## src/rtl/seg7_helo_decoder.sv

```systemverilog
// Loop-back checker for the HELO seven-segment character set: decodes each pattern
// to its 3-bit code, spots complete "HELLO" words and keeps saturating tallies.
module seg7_helo_decoder #(
  parameter int CNT_W        = 8,
  parameter bit BLANK_BREAKS = 1'b1
) (
  input  logic             clk,
  input  logic             reset_n,
  input  logic [0:6]       seg_in,
  input  logic             seg_valid,
  output logic [2:0]       code_out,
  output logic             code_valid,
  output logic             seg_err,
  output logic             hello,
  output logic [CNT_W-1:0] hello_cnt,
  output logic [CNT_W-1:0] err_cnt
);

  typedef enum logic [2:0] {IDLE, GOT_H, GOT_E, GOT_L1, GOT_L2} state_t;

  // Table order fixes the match indices: 0=H 1=E 2=L 3=O 4=blank
  localparam logic [6:0] PAT  [5] = '{7'h48, 7'h30, 7'h71, 7'h01, 7'h7F};
  localparam logic [2:0] CODE [5] = '{3'h0, 3'h1, 3'h2, 3'h3, 3'h7};

  logic [6:0]       seg_word;
  logic [4:0]       match;
  logic [2:0]       code_dec;
  logic             illegal;
  state_t           state_reg, state_next;
  logic             hello_next;
  logic [2:0]       code_reg;
  logic             valid_reg, err_reg, hello_reg;
  logic [CNT_W-1:0] hello_cnt_reg, err_cnt_reg;

  assign seg_word = seg_in;

  genvar gi;
  generate
    for (gi = 0; gi < 5; gi++) begin : g_match
      assign match[gi] = (seg_word == PAT[gi]);
    end
  endgenerate

  always_comb begin
    code_dec = 3'h4;
    illegal  = 1'b1;
    for (int i = 0; i < 5; i++) begin
      if (match[i]) begin
        code_dec = CODE[i];
        illegal  = 1'b0;
      end
    end
  end

  always_comb begin
    state_next = state_reg;
    hello_next = 1'b0;
    if (seg_valid) begin
      // An H always restarts the word, whatever came before it
      if (match[0]) begin
        state_next = GOT_H;
      end else if (illegal) begin
        state_next = IDLE;
      end else if (match[4]) begin
        state_next = BLANK_BREAKS ? IDLE : state_reg;
      end else begin
        state_next = IDLE;
        case (state_reg)
          GOT_H:  if (match[1]) state_next = GOT_E;
          GOT_E:  if (match[2]) state_next = GOT_L1;
          GOT_L1: if (match[2]) state_next = GOT_L2;
          GOT_L2: if (match[3]) hello_next = 1'b1;
          default: state_next = IDLE;
        endcase
      end
    end
  end

  always_ff @(posedge clk or negedge reset_n) begin
    if (!reset_n) begin
      state_reg     <= IDLE;
      code_reg      <= 3'h7;
      valid_reg     <= 1'b0;
      err_reg       <= 1'b0;
      hello_reg     <= 1'b0;
      hello_cnt_reg <= '0;
      err_cnt_reg   <= '0;
    end else begin
      state_reg <= state_next;
      valid_reg <= seg_valid;
      hello_reg <= hello_next;
      if (seg_valid) begin
        code_reg <= code_dec;
        err_reg  <= illegal;
      end
      if (hello_next && (hello_cnt_reg != '1))
        hello_cnt_reg <= hello_cnt_reg + 1'b1;
      if (seg_valid && illegal && (err_cnt_reg != '1))
        err_cnt_reg <= err_cnt_reg + 1'b1;
    end
  end

  assign code_out   = code_reg;
  assign code_valid = valid_reg;
  assign seg_err    = err_reg;
  assign hello      = hello_reg;
  assign hello_cnt  = hello_cnt_reg;
  assign err_cnt    = err_cnt_reg;

endmodule
```

## config.mk

```make
export PLATFORM = asap7
export DESIGN_NAME = seg7_helo_decoder
export DESIGN_NICKNAME = d
export VERILOG_FILES = /design/src/rtl/seg7_helo_decoder.sv
export SDC_FILE = /design/constraint.sdc
export NUM_CORES = 1
export LEC_CHECK = 0
export ABC_AREA = 1
export BUFFER_PORTS_ARGS = -buffer_cell BUFx2_ASAP7_75t_R
export CAP_MARGIN = 20
export CELL_PAD_IN_SITES_DETAIL_PLACEMENT = 0
export CELL_PAD_IN_SITES_GLOBAL_PLACEMENT = 1
export CORE_UTILIZATION = 43
export CORNER = TC
export CTS_BUF_LIST = BUFx4_ASAP7_75t_R
export CTS_CLUSTER_DIAMETER = 10
export DETAILED_ROUTE_END_ITERATION = 10
export PLACE_DENSITY = 0.82
export SETUP_SLACK_MARGIN = 10.0
export SYNTH_ARGS = -nofsm -noshare
export SYNTH_HDL_FRONTEND = slang
export SYNTH_SLANG_ARGS = --single-unit
```

## constraint.sdc

```tcl
# times in ps, capacitances in fF
create_clock -name clk -period 230 [get_ports clk]
set_input_delay 46 -clock clk [delete_from_list [all_inputs] [get_ports clk]]
set_output_delay 46 -clock clk [all_outputs]
set_load 0.5 [all_outputs]
```

## asap7_excerpts/config.mk

```make
# From asap7/config.mk (excerpt)
# The design's config.mk overrides what is set with ?=.
export DONT_USE_CELLS          = *x1p*_ASAP7* *xp*_ASAP7*
export DONT_USE_CELLS          += SDF* ICG*
export MIN_ROUTING_LAYER       ?= M2
export MIN_CLK_ROUTING_LAYER   ?= M4
export MAX_ROUTING_LAYER       ?= M7
```

## asap7_excerpts/tech.lef

```lef
# From asap7/lef/asap7_tech_1x_201209.lef (excerpt)
LAYER M1
  TYPE ROUTING ;
  DIRECTION VERTICAL ;
  PITCH 0.036 ;
  WIDTH 0.018 ;
END M1
LAYER M2
  TYPE ROUTING ;
  DIRECTION HORIZONTAL ;
  WIDTH 0.018 ;
  PITCH 0.045 0.036 ;
END M2
LAYER M3
  TYPE ROUTING ;
  DIRECTION VERTICAL ;
  PITCH 0.036 ;
  WIDTH 0.018 ;
END M3
LAYER M4
  TYPE ROUTING ;
  DIRECTION HORIZONTAL ;
  PITCH 0.048 ;
  WIDTH 0.024 ;
END M4
LAYER M5
  TYPE ROUTING ;
  DIRECTION VERTICAL ;
  PITCH 0.048 ;
  WIDTH 0.024 ;
END M5
LAYER M6
  TYPE ROUTING ;
  DIRECTION HORIZONTAL ;
  PITCH 0.064 ;
  WIDTH 0.032 ;
END M6
LAYER M7
  TYPE ROUTING ;
  DIRECTION VERTICAL ;
  PITCH 0.064 ;
  WIDTH 0.032 ;
  TYPE ROUTING ;
  DIRECTION VERTICAL ;
END M7
# From asap7/lef/asap7sc7p5t_28_R_1x_220121a.lef (excerpt)
SITE asap7sc7p5t
  CLASS CORE ;
  SIZE 0.054 BY 0.270 ;
END asap7sc7p5t
```

## asap7_excerpts/setRC.tcl

```tcl
# From asap7/setRC.tcl (excerpt)
# kohm/um and fF/um, for estimates until the routed wires are extracted.
set_layer_rc -layer M2 -resistance 4.62311E-02 -capacitance 1.84542E-01
set_layer_rc -layer M3 -resistance 3.63251E-02 -capacitance 1.53955E-01
set_layer_rc -layer M4 -resistance 2.03083E-02 -capacitance 1.89434E-01
set_layer_rc -layer M5 -resistance 1.93005E-02 -capacitance 1.71593E-01
set_layer_rc -layer M6 -resistance 1.18619E-02 -capacitance 1.76146E-01
set_layer_rc -layer M7 -resistance 1.25311E-02 -capacitance 1.47030E-01
set_wire_rc -signal -resistance 3.23151E-02 -capacitance 1.73323E-01
set_wire_rc -clock -resistance 5.13971E-02 -capacitance 1.44549E-01
```

## asap7_excerpts/cells.lib

```liberty
/* Parts of the Liberty data used for synthesis and timing (excerpt, values as in the source). It
   holds, for a selection of cell families, the type with the most instances after synthesis of the
   first run. It also covers part of the worst setup path after layout of the first run. Delay
   tables are given for some arcs of that path, cut to the rows and columns near its slews and
   loads. Units and nominal conditions, the same in each file, are given once. Other cells,
   attributes and tables are omitted. */
/* asap7/lib/NLDM/asap7sc7p5t_INVBUF_RVT_TT_nldm_220122.lib.gz */
library (asap7sc7p5t_INVBUF_RVT_TT_nldm_211120) {
  delay_model : table_lookup;
  capacitive_load_unit (1,ff);
  leakage_power_unit : "1pW";
  time_unit : "1ps";
  voltage_unit : "1V";
  input_threshold_pct_fall : 50;
  input_threshold_pct_rise : 50;
  nom_temperature : 25;
  nom_voltage : 0.7;
  output_threshold_pct_fall : 50;
  output_threshold_pct_rise : 50;
  slew_lower_threshold_pct_fall : 10;
  slew_lower_threshold_pct_rise : 10;
  slew_upper_threshold_pct_fall : 90;
  slew_upper_threshold_pct_rise : 90;
  operating_conditions (PVT_0P7V_25C) {
    process : 1;
    temperature : 25;
    voltage : 0.7;
  }
  lu_table_template (delay_template_7x7_x1) {
    variable_1 : input_net_transition;
    variable_2 : total_output_net_capacitance;
  }
  cell (BUFx3_ASAP7_75t_R) {
    area : 0.08748;
    pin (Y) {
      direction : output;
      function : "A";
      timing () {
        related_pin : "A";
        timing_sense : positive_unate;
        timing_type : combinational;
        cell_rise (delay_template_7x7_x1) {
          index_1 ("5, 10, 20");
          index_2 ("1.44, 2.88");
          values ( \
            "15.3359, 17.743", \
            "17.108, 19.5031", \
            "20.3993, 22.7706" \
          );
        }
        cell_fall (delay_template_7x7_x1) {
          index_1 ("20, 40");
          index_2 ("1.44, 2.88, 5.76");
          values ( \
            "22.0225, 24.2364, 27.9728", \
            "28.2286, 30.5576, 34.4179" \
          );
        }
      }
    }
    pin (A) {
      direction : input;
      capacitance : 0.62959;
      rise_capacitance : 0.62959;
      fall_capacitance : 0.629566;
    }
  }
  cell (INVx1_ASAP7_75t_R) {
    area : 0.04374;
    leakage_power () {
      value : 51.1588;
    }
    pin (Y) {
      direction : output;
      function : "!A";
    }
    pin (A) {
      direction : input;
      capacitance : 0.619928;
      rise_capacitance : 0.619928;
      fall_capacitance : 0.619647;
    }
  }
  cell (INVx2_ASAP7_75t_R) {
    area : 0.05832;
    pin (Y) {
      direction : output;
      function : "!A";
      timing () {
        related_pin : "A";
        timing_sense : negative_unate;
        timing_type : combinational;
        cell_rise (delay_template_7x7_x1) {
          index_1 ("10, 20");
          index_2 ("1.44, 2.88");
          values ( \
            "8.27935, 11.1874", \
            "11.0707, 14.8192" \
          );
        }
      }
    }
    pin (A) {
      direction : input;
      capacitance : 1.19281;
      rise_capacitance : 1.19281;
      fall_capacitance : 1.19161;
    }
  }
}
/* asap7/lib/NLDM/asap7sc7p5t_OA_RVT_TT_nldm_211120.lib.gz */
library (asap7sc7p5t_OA_RVT_TT_nldm_211120) {
  cell (OAI21x1_ASAP7_75t_R) {
    area : 0.11664;
    leakage_power () {
      value : 140.085;
    }
    pin (Y) {
      direction : output;
      function : "(!A1 * !A2) + (!B)";
    }
    pin (A1) {
      direction : input;
      capacitance : 1.1124;
      rise_capacitance : 1.1124;
      fall_capacitance : 1.09705;
    }
    pin (A2) {
      direction : input;
      capacitance : 0.952497;
      rise_capacitance : 0.952497;
      fall_capacitance : 0.952422;
    }
    pin (B) {
      direction : input;
      capacitance : 1.25069;
      rise_capacitance : 1.24855;
      fall_capacitance : 1.25069;
    }
  }
}
/* asap7/lib/NLDM/asap7sc7p5t_SEQ_RVT_TT_nldm_220123.lib */
library (asap7sc7p5t_SEQ_RVT_TT_nldm_220123) {
  lu_table_template (delay_template_7x7) {
    variable_1 : input_net_transition;
    variable_2 : total_output_net_capacitance;
  }
  cell (DFFASRHQNx1_ASAP7_75t_R) {
    area : 0.37908;
    leakage_power () {
      value : 288.555;
    }
    pin (QN) {
      direction : output;
      function : "IQN";
      timing () {
        related_pin : "CLK";
        timing_sense : non_unate;
        timing_type : rising_edge;
        cell_fall (delay_template_7x7) {
          index_1 ("20, 40, 80");
          index_2 ("0.72, 1.44, 2.88, 5.76");
          values ( \
            "57.3852, 63.2169, 72.3062, 85.7377", \
            "63.0432, 68.8819, 77.9739, 91.4094", \
            "71.2421, 77.1001, 86.1947, 99.6339" \
          );
        }
      }
    }
    pin (CLK) {
      direction : input;
      capacitance : 0.462899;
      rise_capacitance : 0.462899;
      fall_capacitance : 0.461096;
    }
    pin (D) {
      direction : input;
      capacitance : 0.561679;
      rise_capacitance : 0.561679;
      fall_capacitance : 0.558755;
    }
    pin (RESETN) {
      direction : input;
      capacitance : 0.73979;
      rise_capacitance : 0.73979;
      fall_capacitance : 0.737324;
    }
    pin (SETN) {
      direction : input;
      capacitance : 1.07945;
      rise_capacitance : 1.07724;
      fall_capacitance : 1.07945;
    }
    ff (IQN,IQNN) {
      clear : "!SETN";
      clocked_on : "CLK";
      next_state : "!D";
      preset : "!RESETN";
    }
  }
}
/* asap7/lib/NLDM/asap7sc7p5t_SIMPLE_RVT_TT_nldm_211120.lib.gz */
library (asap7sc7p5t_SIMPLE_RVT_TT_nldm_211120) {
  cell (NAND2x1_ASAP7_75t_R) {
    area : 0.08748;
    leakage_power () {
      value : 91.2355;
    }
    pin (Y) {
      direction : output;
      function : "(!A) + (!B)";
    }
    pin (A) {
      direction : input;
      capacitance : 0.990183;
      rise_capacitance : 0.990183;
      fall_capacitance : 0.953971;
    }
    pin (B) {
      direction : input;
      capacitance : 0.990331;
      rise_capacitance : 0.988843;
      fall_capacitance : 0.990331;
    }
  }
}
```

**Use of the excerpt's cells after synthesis of the first run**

Cells by type:

| cell type | number | area (sq um) |
|---|---|---|
| DFFASRHQNx1 | 25 | 9.477 |
| INVx1 | 21 | 0.919 |
| NAND2x1 | 18 | 1.575 |
| OAI21x1 | 16 | 1.866 |
| INVx2 | 9 | 0.525 |
| BUFx3 | 1 | 0.087 |
| types not in the excerpt (31) | 94 | 11.970 |
| total | 184 | 26.419 |

**Worst setup path after layout of the first run, arc by arc**

Extracted parasitics: loads include the wires, and delays are computed at the effective capacitance, not at the whole load.

- Path kind: reg-to-output
- Clock arrival at the launching flip-flop: 54.0 ps

Arcs:

| cell type | pins | transitions | input wire delay (ps) | slew at the input (ps) | load capacitance (fF) | arc delay (ps) | output arrival (ps) |
|---|---|---|---|---|---|---|---|
| DFFASRHQNx1 | CLK->QN | rise->fall | 0.0 | 27.6 | 2.79 | 73.7 | 127.8 |
| BUFx3 | A->Y | fall->fall | 0.3 | 38.0 | 1.99 | 28.4 | 156.5 |
| INVx2 | A->Y | fall->rise | 0.1 | 10.3 | 1.33 | 8.1 | 164.7 |
| BUFx3 | A->Y | rise->rise | 0.1 | 8.6 | 0.82 | 15.6 | 180.3 |

- Arrival: 180.4 ps
- Data required time: 184.0 ps
- Path slack: 3.6 ps

==> run summary, run 1 <==
At the pin with the least slew margin, the transition time is 70.54 ps. The logs give 5 ps for the reg2reg setup slack and 184 for the synthesized instance count. The run finished with clean final reports. The smallest clock period supported by the final layout is computed as 226.4 ps. Detailed routing placed a total of 226 µm of wire on M3.

For the maximum operating frequency, the log shows 4416 MHz. Final-layout setup total negative slack: 0 ps. Routed via count: 1864. The overall power of the completed layout is 408.5 µW. The tree is rooted in a BUFx4_ASAP7_75t_R. Count of boundary I/O pins: 32.

The synthesized area per cell came out at 0.1436 µm². The startpoint identified for the worst register-to-register timing path is err_cnt[0]$_DFFE_PN0P_. The die extent in x was 9.838 µm.

In this run the cell area of the synthesized design comes to 26.42 µm². Data on the critical path arrives at its endpoint at 180 ps. The floorplan has 28 rows. The critical path starts at err_cnt[1]$_DFFE_PN0P_. The routed length on M4 came out at 18 µm.

The endpoint type of the worst setup path is an output port. The total area of multi-input combinational cells was 14.83 µm²; the combinational share of power was 50.2%. The total overflow left after global routing is 0. The die boundary height is 9.838 µm, and the share of layout cells above drive strength 1 is 55.18%. For the number of nets with antenna violations after detailed routing, the log shows 0. With fillers left out, the area of the finished cells amounts to 37.53 µm². Leaving out fill and tap cells, the most frequent cells in the layout are BUFx3_ASAP7_75t_R, DFFASRHQNx1_ASAP7_75t_R, TIEHIx1_ASAP7_75t_R, BUFx2_ASAP7_75t_R, NAND2x1_ASAP7_75t_R. The floorplan die area is 96.79 µm². The share of total power dissipated in the clock network is 16.0%. The library cell used most frequently in the layout, excluding fill and tap cells, is BUFx3_ASAP7_75t_R. The detailed-routing wirelength on M2 is 175 µm, and the total leakage power is 0.03624 µW. The share of the Yosys chip area taken by registers is 35.87%. The area growth from synthesis to layout is 42.05%. The core region is 58.79 µm². The number of DRC violations after detailed routing is 0.

Summed over all layers, the routed wires come to 436 µm. Synthesis warning total: 1. The final hold violation count is 0, and the via density per instance is 5.251. The worst pin sits at a relative slew slack of 77.96%. The detailed-route wire length per cell is 1.228 µm. In this run the power density over the cells is 10880 nW/µm².

The tools report the total internal power as 263.6 µW. The tools report the number of global-route vias before repair as 1712. For this configuration, the core starts out at a cell density of 44.94%. For the clock buffer count from CTS, the log shows 3. First-pass iteration count of the detailed router: 2.

The critical path is of the reg2out type. Fill cells in the final layout number 327. The tightest min-delay check is of the in2async type. TritonCTS built the clock tree. The part of the cycle the worst path needs is 98.45%, and the post-layout net count is 310. The setup-violating endpoint count in the final report was 0; the clock latency on the worst-skew pair was 54 ps.

Data on the critical path is required at its endpoint by 184 ps. The post-place instance area was 33.62 µm². Entering global routing, the biggest net connects 15 pins.

For this block, the initial DRC count from the detailed router was 27. For the final database, setup skew stands at 1.144 ps. The number of antenna diodes in the final layout is 0. Setup repair after global routing could not meet its margin everywhere. Across the run, the number of max-cap violations was 0.

The clock-pin slew on the worst setup and hold paths is 28 ps. In this run, synthesis produced a sequential element count of 25. For the H-tree depth reported by CTS, the log shows 1.

The tools report the share of total power in sequential cells as 33.7%. No sink is reached through more buffers than the 2 on the longest clock path. STA classifies the critical path startpoint as a flop. Placer's final routability congestion estimate: 0.5240.

The number of different library cells used by synthesis comes to 37. End point of the critical path: err_cnt[1]. Once detailed placement completed, the half-perimeter wirelength came to 362.4 µm.

The highest ir drop seen on vdd was 2.825 mV; the switching power as a share of total power was 35.45%. The worst register-to-register path has a depth of 8. The highest net fanout along the worst path was 2; the footprint of the flip-flops and latches was 9.477 µm². The clock net in this run drives a total of 25 sinks.

During placement, the flow inserted port buffers numbering 31. Global routing consumed, over all layers together, 5.843% of the routing resources. For the count of final max-slew check failures, the log shows 0.

The global-route wire length before repair is 750 µm, and the net switching power of the design is 144.8 µW. The reg-to-reg critical path endpoint is err_cnt[5]$_DFFE_PN0P_.
[synthesized netlist by cell type (all sizes together)]
library cell,n,area [µm²]
AO21,6,0.5249
XOR2,9,1.458
OA21,3,0.3062
AOI21,4,0.4666
NAND2,30,3.324
INV,34,1.939
OR4,3,0.3208
OA22,1,0.1458
NAND3,7,1.385
AND2,6,0.5832
NOR2,21,2.479
XNOR2,2,0.3208
TIEHI,1,0.04374
NOR3,1,0.2916
AND3,4,0.3645
OR3,3,0.2624
OR2,1,0.08748
OAI21,16,1.866
DFFASRHQN,25,9.477
BUF,3,0.3062
AOI22,1,0.1458
AO32,1,0.1166
AND4,2,0.2041
[timing repair]
item / CTS / global route
pin swaps: 7 / 3
endpoints found under the setup margin: 21 / 27
hold buffers: 1 / 0
setup buffers: 19 / 11
hold endpoints to repair: 12 / 0
resized for setup: 13 / 14
[worst max-delay path: stages, from the launching register on]
cell and delay [ps]:
DFFASRHQNx1_ASAP7_75t_R 74, BUFx3_ASAP7_75t_R 28, INVx2_ASAP7_75t_R 8, BUFx3_ASAP7_75t_R 16
[stage by stage]
stage                     hold WS, ps  utilization [%]  worst slack, ps  std cells
final                           5.148            63.84            3.572        355
after global routing            6.400            63.84           -4.988        355
after CTS                       6.431            61.48            2.108        344
after detailed placement        53.51            57.19           -7.598        320
after global placement          53.85            57.19           -4.284        320
after floorplan                 19.33                -           -5.654        208
[power groups by stage]
stage | logic [µW] | registers, µW | clock network (µW)
after floorplan | 92.8 | 147 | 0
after global placement | 139 | 146 | 0
after detailed placement | 140 | 146 | 0
after CTS | 184 | 139 | 65.0
after global routing | 214 | 139 | 68.7
final | 205 | 138 | 65.5
[cells by family after synthesis]
| family | count (synthesis) | share of synthesized area (%) |
|---|---|---|
| AND/OR/NAND/NOR | 78 | 35.21 |
| flip-flops | 25 | 35.87 |
| buffers and inverters | 37 | 8.499 |
| XOR/XNOR | 11 | 6.733 |
| AO/OA/AOI/OAI | 32 | 13.52 |
| other | 1 | 0.1656 |
[worst min-delay path by stage]
stage                              endpoint    start  slack (ps)  cells after the start
floorplan           code_out[0]$_DFFE_PN1P_  reset_n          19                      0
global placement     err_cnt[0]$_DFFE_PN0P_  reset_n          54                      1
detailed placement   err_cnt[0]$_DFFE_PN0P_  reset_n          54                      1
CTS                  err_cnt[0]$_DFFE_PN0P_  reset_n           6                      2
global route         err_cnt[0]$_DFFE_PN0P_  reset_n           6                      2
finish               err_cnt[0]$_DFFE_PN0P_  reset_n           5                      2
[routing by layer]
metal,up-vias,GRT usage (%),share of wire (%)
M7,-,0,0
M6,0,0,0
M5,0,2.255,3.7
M4,18,1.332,4.1
M3,51,12.08,52
M2,1019,12.72,40
M1,776,-,-
[area by class of cell]
| type | instances | area share (%) |
|---|---|---|
| tie | 25 | 2.914 |
| tap | 56 | 4.351 |
| inverter | 34 | 5.478 |
| clock inverter | 1 | 0.1554 |
| clock buffer | 3 | 0.8159 |
| multi-input combinational | 121 | 39.51 |
| sequential | 25 | 25.25 |
| timing repair buffer | 90 | 21.52 |
Power figures use the tool's default switching activity.
==> inputs of run 2 (changes only) <==
--- a/config.mk
+++ b/config.mk
@@ -10,12 +10,13 @@
 export CAP_MARGIN = 20
 export CELL_PAD_IN_SITES_DETAIL_PLACEMENT = 0
 export CELL_PAD_IN_SITES_GLOBAL_PLACEMENT = 1
-export CORE_UTILIZATION = 43
+export CORE_UTILIZATION = 51
 export CORNER = TC
 export CTS_BUF_LIST = BUFx4_ASAP7_75t_R
 export CTS_CLUSTER_DIAMETER = 10
 export DETAILED_ROUTE_END_ITERATION = 10
-export PLACE_DENSITY = 0.82
+export MAX_ROUTING_LAYER = M5
+export PLACE_DENSITY = 0.91
 export SETUP_SLACK_MARGIN = 10.0
 export SYNTH_ARGS = -nofsm -noshare
 export SYNTH_HDL_FRONTEND = slang
==> constraint.sdc (replaced) <==
# times in ps, capacitances in fF
create_clock -name clk -period 280 [get_ports clk]
set_input_delay 56 -clock clk [delete_from_list [all_inputs] [get_ports clk]]
set_output_delay 56 -clock clk [all_outputs]
set_load 0.5 [all_outputs]
==> run 2 against run 1 <==
  * Sequential share of layout area up 4.7 points
  * Non-clock buffer count shrank 56
  * Final cell count down 17%
  * Design area down 16%
  * Sequential power fell by 14%
  * Routed wire length is 12% lower
  * Global-route usage grew 1.9 points
  * Critical path type unchanged
  * Largest cell class unchanged
  * Largest power group is now sequential cells
==> run summary, run 2 (synthesis results as in run 1) <==
The source of the worst hold timing path was seg_valid. The actual transition at the worst max-transition pin works out to 117.6 ps. Leading cell type in the layout, fill and taps excluded: BUFx2_ASAP7_75t_R. The clock net in this run drives a total of 25 sinks.

The detailed-route wire length per cell came out at 1.305 µm. The tools report the setup-violating endpoint count in the final report as 0. Across every metal layer, demand over resource in global routing totals 7.745%. The final hold violation count came out at 0. The normalized max-slew margin was 63.24%. The wire-length estimate of the detail-placed layout is 326.3 µm. Highest ir drop seen on vdd: 2.763 mV.

The number of antenna diodes in the final layout is 0. The cell family contributing the most delay on the critical path is flip-flops. After detailed placement, the design holds a cell count of 291.

The later pin in the worst-skew pair is clocked with a latency of 55 ps. TritonCTS built the clock tree. The number of global-route vias before repair is 1562, and the remaining global-route overflow is 0.

The busiest layer in global routing is M2. Combinational logic is responsible for 36.8% of the overall power. The cell area power density was 8705 nW/µm². The logs give 295 for the number of cells in the finished layout apart from fillers and 32 for the count of boundary I/O pins.

Global routing consumed, on the M4 layer, 1.046% of the routing resources. The switching power as a share of total power was 38.62%. The endpoint type of the worst setup path is an output port. Summed over all layers, the routed wires come to 385 µm. After clock tree synthesis, the clock-pin slew on the worst setup and hold paths is 29 ps. Data arrives at the worst endpoint at 197 ps.

Area growth from synthesis to layout: 19.59%. The tools report the number of buffers on the longest clock path as 2. The tools report the endpoint required time on the critical path as 224 ps.

The worst setup path is launched from a flop. The run gives 27 as the DRC marker count from the first detailed-route iteration. The internal portion of the total power is 168.8 µW.

The die boundary height is 9.197 µm, and the number of nets with antenna violations after detailed routing is 0. For this run, global-route usage on M2 was measured as 13.86%. The placer's final routability congestion estimate is 0.5448.

For the final-layout setup total negative slack, the log shows 0 ps. The library cells used most frequently in the layout, excluding fill and tap cells, are BUFx2_ASAP7_75t_R, DFFASRHQNx1_ASAP7_75t_R, TIEHIx1_ASAP7_75t_R, INVx1_ASAP7_75t_R, NAND2x1_ASAP7_75t_R. For the post-layout net count, the log shows 254.

The maximum operating frequency was 3960 MHz; the number of port buffers was 31. The signal on the critical path passes through BUFx3, INVx1, BUFx2. Source of the worst register-to-register timing path: hello_cnt[1]$_DFFE_PN0P_.

The floorplan step defined a die boundary enclosing 84.58 µm². For this run, design rule violations remaining after detail routing come to 0. In this run the core area contains 26 standard-cell rows. After detailed routing, the number of vias per cell comes to 5.478.

The total buffers and inverters traversed by the critical path is 3, and the clock buffer count from CTS is 3. The core region area came out at 50.04 µm². The part of the cycle the worst path needs came out at 90.18%. Setup repair after global routing left no endpoint under its margin. Max-capacitance violation count: 0. The logs give 0 for the cts-stage hold buffer count and 63.14% for the fraction of the core area covered by cells at the end of the flow. The die is 9.197 µm wide. The slowest stage of the critical path is the DFFASRHQNx1_ASAP7_75t_R cell.

Initial core utilization: 52.80%. The clock root buffer master is BUFx4_ASAP7_75t_R. The logs give 0 for the count of final max-slew check failures and 106.2 µW for the net switching power of the design. The flow ran to the end, and the final reports show no timing, DRC or antenna violations. Entering global routing, the biggest net connects 26 pins.

The clock network power share came out at 20.1%. The type of the worst setup path is reg2out. The first global-routing pass estimated 682 µm of wire. After clock tree synthesis, the repair step resized 0 gates. For this run, the slowest stage of the critical path takes 75 ps. Highest net fanout along the worst path: 3. The run gives 1 as the H-tree depth reported by CTS. Summed over all cells, the static leakage comes to 0.02452 µW. The share of layout cells above drive strength 1 works out to 41.15%. Of the total power, registers draw 43.1%. The pre-antenna-repair detailed-routing pass consisted of 2 iterations. The most critical setup path has its startpoint at err_cnt[0]$_DFFE_PN0P_. The shortest clock period the worst path allows after layout came out at 252.5 ps.

For this run, global-route usage on M3 was measured as 12.07%. The type of the tightest min-delay check was in2reg. For this block, the via count after detailed routing is 1616. Between clock sinks in the finished design, the worst skew comes to 3.163 ps.

Once the clock tree was built, the setup fixing pass inserted 0 buffers. The overall power of the completed layout is 275.0 µW.
[run 2: final timing paths]
path / to / slack [ps] / depth (start not counted)
max: err_cnt[0] / 27 / 3
min: code_valid$_DFF_PN0_ / 11 / 1
max reg2reg: hello_cnt[0]$_DFFE_PN0P_ / 34 / 5
min reg2reg: hello_cnt[7]$_DFFE_PN0P_ / 62 / 1
max in group asynchronous: code_out[0]$_DFFE_PN1P_ / 205 / 1
min in group asynchronous: err_cnt[3]$_DFFE_PN0P_ / 12 / 1
[run 2: cell type report]
type / count / area [µm²]
fill: 301 / 18.44
multi-input combinational: 121 / 14.65
sequential: 25 / 9.477
timing repair buffer: 34 / 2.522
inverter: 34 / 1.939
tap: 52 / 1.516
tie: 25 / 1.094
clock buffer: 3 / 0.3062
clock inverter: 1 / 0.08748
[run 2: stage by stage]
step	instance area (µm²)	worst slack (ps)	hold WS (ps)
2_1_floorplan	27.47	40.52	29.33
3_3_place_gp	31.20	29.80	61.99
3_5_place_dp	31.20	27.11	62.75
4_1_cts	31.59	26.11	11.58
5_1_grt	31.59	22.65	11.32
6_report	31.59	27.48	11.39
[run 2: worst register-to-register path: stages (launching register included)]
cell	delay (ps)
DFFASRHQNx1_ASAP7_75t_R	75
NOR2x2_ASAP7_75t_R	22
NAND2x2_ASAP7_75t_R	16
OR4x1_ASAP7_75t_R	66
NAND2x2_ASAP7_75t_R	29
XOR2x1_ASAP7_75t_R	24
[run 2: metal layers]
layer  vias up  share of wire (%)  wire length, µm
M7           -                  0                0
M6           0                  0                0
M5           0                3.9               15
M4          17                5.5               21
M3          62                 52              199
M2         875                 38              148
M1         662                  -                -
[run 2: power groups by stage]
| stage | Clock (µW) | Combinational (µW) | Sequential (µW) |
|---|---|---|---|
| finish | 55.4 | 101 | 118 |
| floorplan | 0 | 75.8 | 121 |
| global route | 58.6 | 107 | 119 |
| CTS | 56.1 | 102 | 118 |
| detailed placement | 0 | 102 | 121 |
| global placement | 0 | 102 | 121 |
==> inputs of run 3 (changes only) <==
--- a/config.mk
+++ b/config.mk
@@ -16,7 +16,7 @@
 export CTS_CLUSTER_DIAMETER = 10
 export DETAILED_ROUTE_END_ITERATION = 10
 export MAX_ROUTING_LAYER = M5
-export PLACE_DENSITY = 0.91
+export PLACE_DENSITY = 0.88
 export SETUP_SLACK_MARGIN = 10.0
 export SYNTH_ARGS = -nofsm -noshare
 export SYNTH_HDL_FRONTEND = slang
==> constraint.sdc (replaced) <==
# times in ps, capacitances in fF
create_clock -name clk -period 280 [get_ports clk]
set_input_delay 56 -clock clk [delete_from_list [all_inputs] [get_ports clk]]
set_output_delay 56 -clock clk [all_outputs]
set_load 1 [all_outputs]
==> run 3 against run 2 <==
  * Critical path type unchanged
  * Core utilization up 0.20 points
  * Power up 2.0%
  * Flip-flop and latch count unchanged
  * Critical endpoint unchanged
  * Maximum frequency down 0.30%
  * Final cell count up 0.34%
  * Die area unchanged
==> run summary, run 3 (synthesis results as in run 1) <==
Setup repair after global routing left no endpoint under its margin. The number of clock buffers added by TritonCTS is 3. The run finished with clean final reports. The logs give 2 for the first-pass iteration count of the detailed router and 63.35% for the fraction of the core area covered by cells at the end of the flow. The count of antenna diodes in the layout is 0, and the count of buffers added by post-CTS timing repair for setup is 0. Counting the fill cells in the layout gives 289. The core region is 50.04 µm². The leading cell type in the layout, fill and taps excluded was BUFx2_ASAP7_75t_R. The worst setup path is launched from a flop.

The type of the worst setup path is reg2out. Of the total power, combinational logic draws 37.1%. After clock tree synthesis, the flow added hold-fix buffers numbering 0. The number of global-route vias before repair is 1582. TritonCTS built the clock tree. For the finished layout, the period the worst path requires is 253.3 ps. Clock skew on the completed layout was measured at 3.361 ps.

After detailed routing, the M4 layer carries 13 µm of wire. For this design, the sink count on the clock tree is 25. For the worst setup path, the data arrival time is 197 ps.

The die extent in x was 9.197 µm. The clock network power share is 20.7%, and the total placed cells including tap cells is 292. After detailed routing, the number of remaining DRC violations is 0. The clock-pin slew on the worst setup and hold paths was 27 ps; the clock latency on the worst-skew pair was 54 ps. The remaining global-route overflow was 0. In the routed layout, each cell is associated on average with a via count of 5.412. The placed instances occupy a cell area of 31.29 µm². The share of layout cells above drive strength 1 is 41.39%. After detailed routing, the average wire length per cell comes to 1.297 µm. The total area of multi-input combinational cells is 14.65 µm², and the final hold violation count is 0.

The tools report the floorplan die area as 84.58 µm². During I/O placement, the number of pins put on the boundary was 32. Routed via count: 1602.

The tools report the H-tree depth reported by CTS as 1. The tightest min-delay check is of the in2reg type. In this run the static leakage power is 0.02474 µW. The first routing iteration left 30 violations. For the largest net degree at the start of global routing, the log shows 26.

The number of buffers on the longest clock path is 2. After detailed routing, the M3 layer carries 188 µm of wire. Net switching is 38.14% of the power.

The global-route wire length before repair is 687 µm. The library cells used most frequently in the layout, excluding fill and tap cells, are BUFx2_ASAP7_75t_R, DFFASRHQNx1_ASAP7_75t_R, TIEHIx1_ASAP7_75t_R, INVx1_ASAP7_75t_R, NAND2x1_ASAP7_75t_R. The highest ir drop seen on vdd came out at 2.849 mV. STA classifies the critical path endpoint as an output port. Global routing used 7.867% of the available tracks. The maximum operating frequency is 3948 MHz.

Summed over all nets, the switching power comes to 107.0 µW. The internal portion of the total power is 173.5 µW. The logs give 0 ps for the final-layout setup total negative slack and 172 µm for the detailed-routing wirelength on M2. The cell sitting at the root of the clock tree is a BUFx4_ASAP7_75t_R.

Worst hold slack: 12.67 ps. Of the total power, registers draw 42.2%. Post-route cell area: 31.70 µm². Setup violations remaining at the end of the flow were counted as 0. For the pin with the worst max-slew slack, the measured transition is 115.0 ps. The count of buffers added on input and output ports is 31. The floorplan has 26 rows.

The area growth from synthesis to layout works out to 19.98%. Registers take 9.477 µm². The part of the cycle the worst path needs is 90.46%. Headroom to the max-slew limit came out at 64.07%. The number of gates resized after CTS was 0. The logs give 255 for the post-layout net count and 0 for the number of nets with antenna violations after detailed routing. Across the run, the number of max-cap violations was 0.

Detailed placement ended at an HPWL of 320.5 µm. The die boundary height is 9.197 µm. The logs give 52.80% for the initial core utilization and 0 for the count of final max-slew check failures. The number of cells in the finished layout apart from fillers was 296; the highest net fanout along the worst path was 3. Routability-driven placement finished with a final weighted congestion of 0.5477. Power spread over the standard cell area amounts to 8847 nW/µm².

The run gives 224 ps as the endpoint required time on the critical path. The routed design has 384 µm of wire.
## run 3: changes by cell type in the layout (fill, tap and decap cells not counted), sizes merged
cell / before / now
INV: 35 / 34
BUF: 37 / 39
## run 3: metal layers
layer | GRT usage [%] | up-vias | part of all wire [%]
M7 | - | - | 0
M6 | - | 0 | 0
M5 | 1.937 | 0 | 2.6
M4 | 1.046 | 10 | 3.4
M3 | 11.59 | 43 | 49
M2 | 14.91 | 884 | 45
M1 | - | 665 | -
## run 3: area by class of cell
type | instances | share of cell area, %
tie cells | 25 | 3.450
well taps | 52 | 4.784
multi-input cells | 121 | 46.23
flip-flops and latches | 25 | 29.90
repair buffers | 35 | 8.234
inverters | 34 | 6.118
clock buffers | 4 | 1.288
## run 3: worst paths after layout
check / startpoint / end / slack [ps] / depth (start not counted)
max: err_cnt[0]$_DFFE_PN0P_ / err_cnt[0] / 27 / 3
min: seg_valid / code_valid$_DFF_PN0_ / 13 / 1
max reg2reg: hello_cnt[6]$_DFFE_PN0P_ / hello_cnt[0]$_DFFE_PN0P_ / 36 / 5
min reg2reg: hello_cnt[7]$_DFFE_PN0P_ / hello_cnt[7]$_DFFE_PN0P_ / 61 / 1
max in group asynchronous: reset_n / code_out[0]$_DFFE_PN1P_ / 206 / 1
min in group asynchronous: reset_n / err_cnt[3]$_DFFE_PN0P_ / 14 / 1
## run 3: power by group through the flow
| stage | clock [µW] | sequential [µW] | combinational, µW |
|---|---|---|---|
| detailed placement | 0 | 121 | 105 |
| floorplan | 0 | 121 | 78.2 |
| global placement | 0 | 121 | 104 |
| global route | 60.9 | 119 | 109 |
| CTS | 58.3 | 119 | 105 |
| finish | 57.9 | 118 | 104 |
## run 3: stage by stage
stage | setup WS [ps] | power [µW]
after floorplan | 40.52 | 199.0
after global placement | 26.45 | 225.5
after detailed placement | 24.66 | 226.0
after CTS | 26.28 | 281.9
after global routing | 20.85 | 289.7
final | 26.72 | 280.4
## run 3: worst max-delay path, stage by stage, from the launching register on
cell,delay (ps)
DFFASRHQNx1_ASAP7_75t_R,75
BUFx3_ASAP7_75t_R,31
INVx1_ASAP7_75t_R,15
BUFx2_ASAP7_75t_R,22
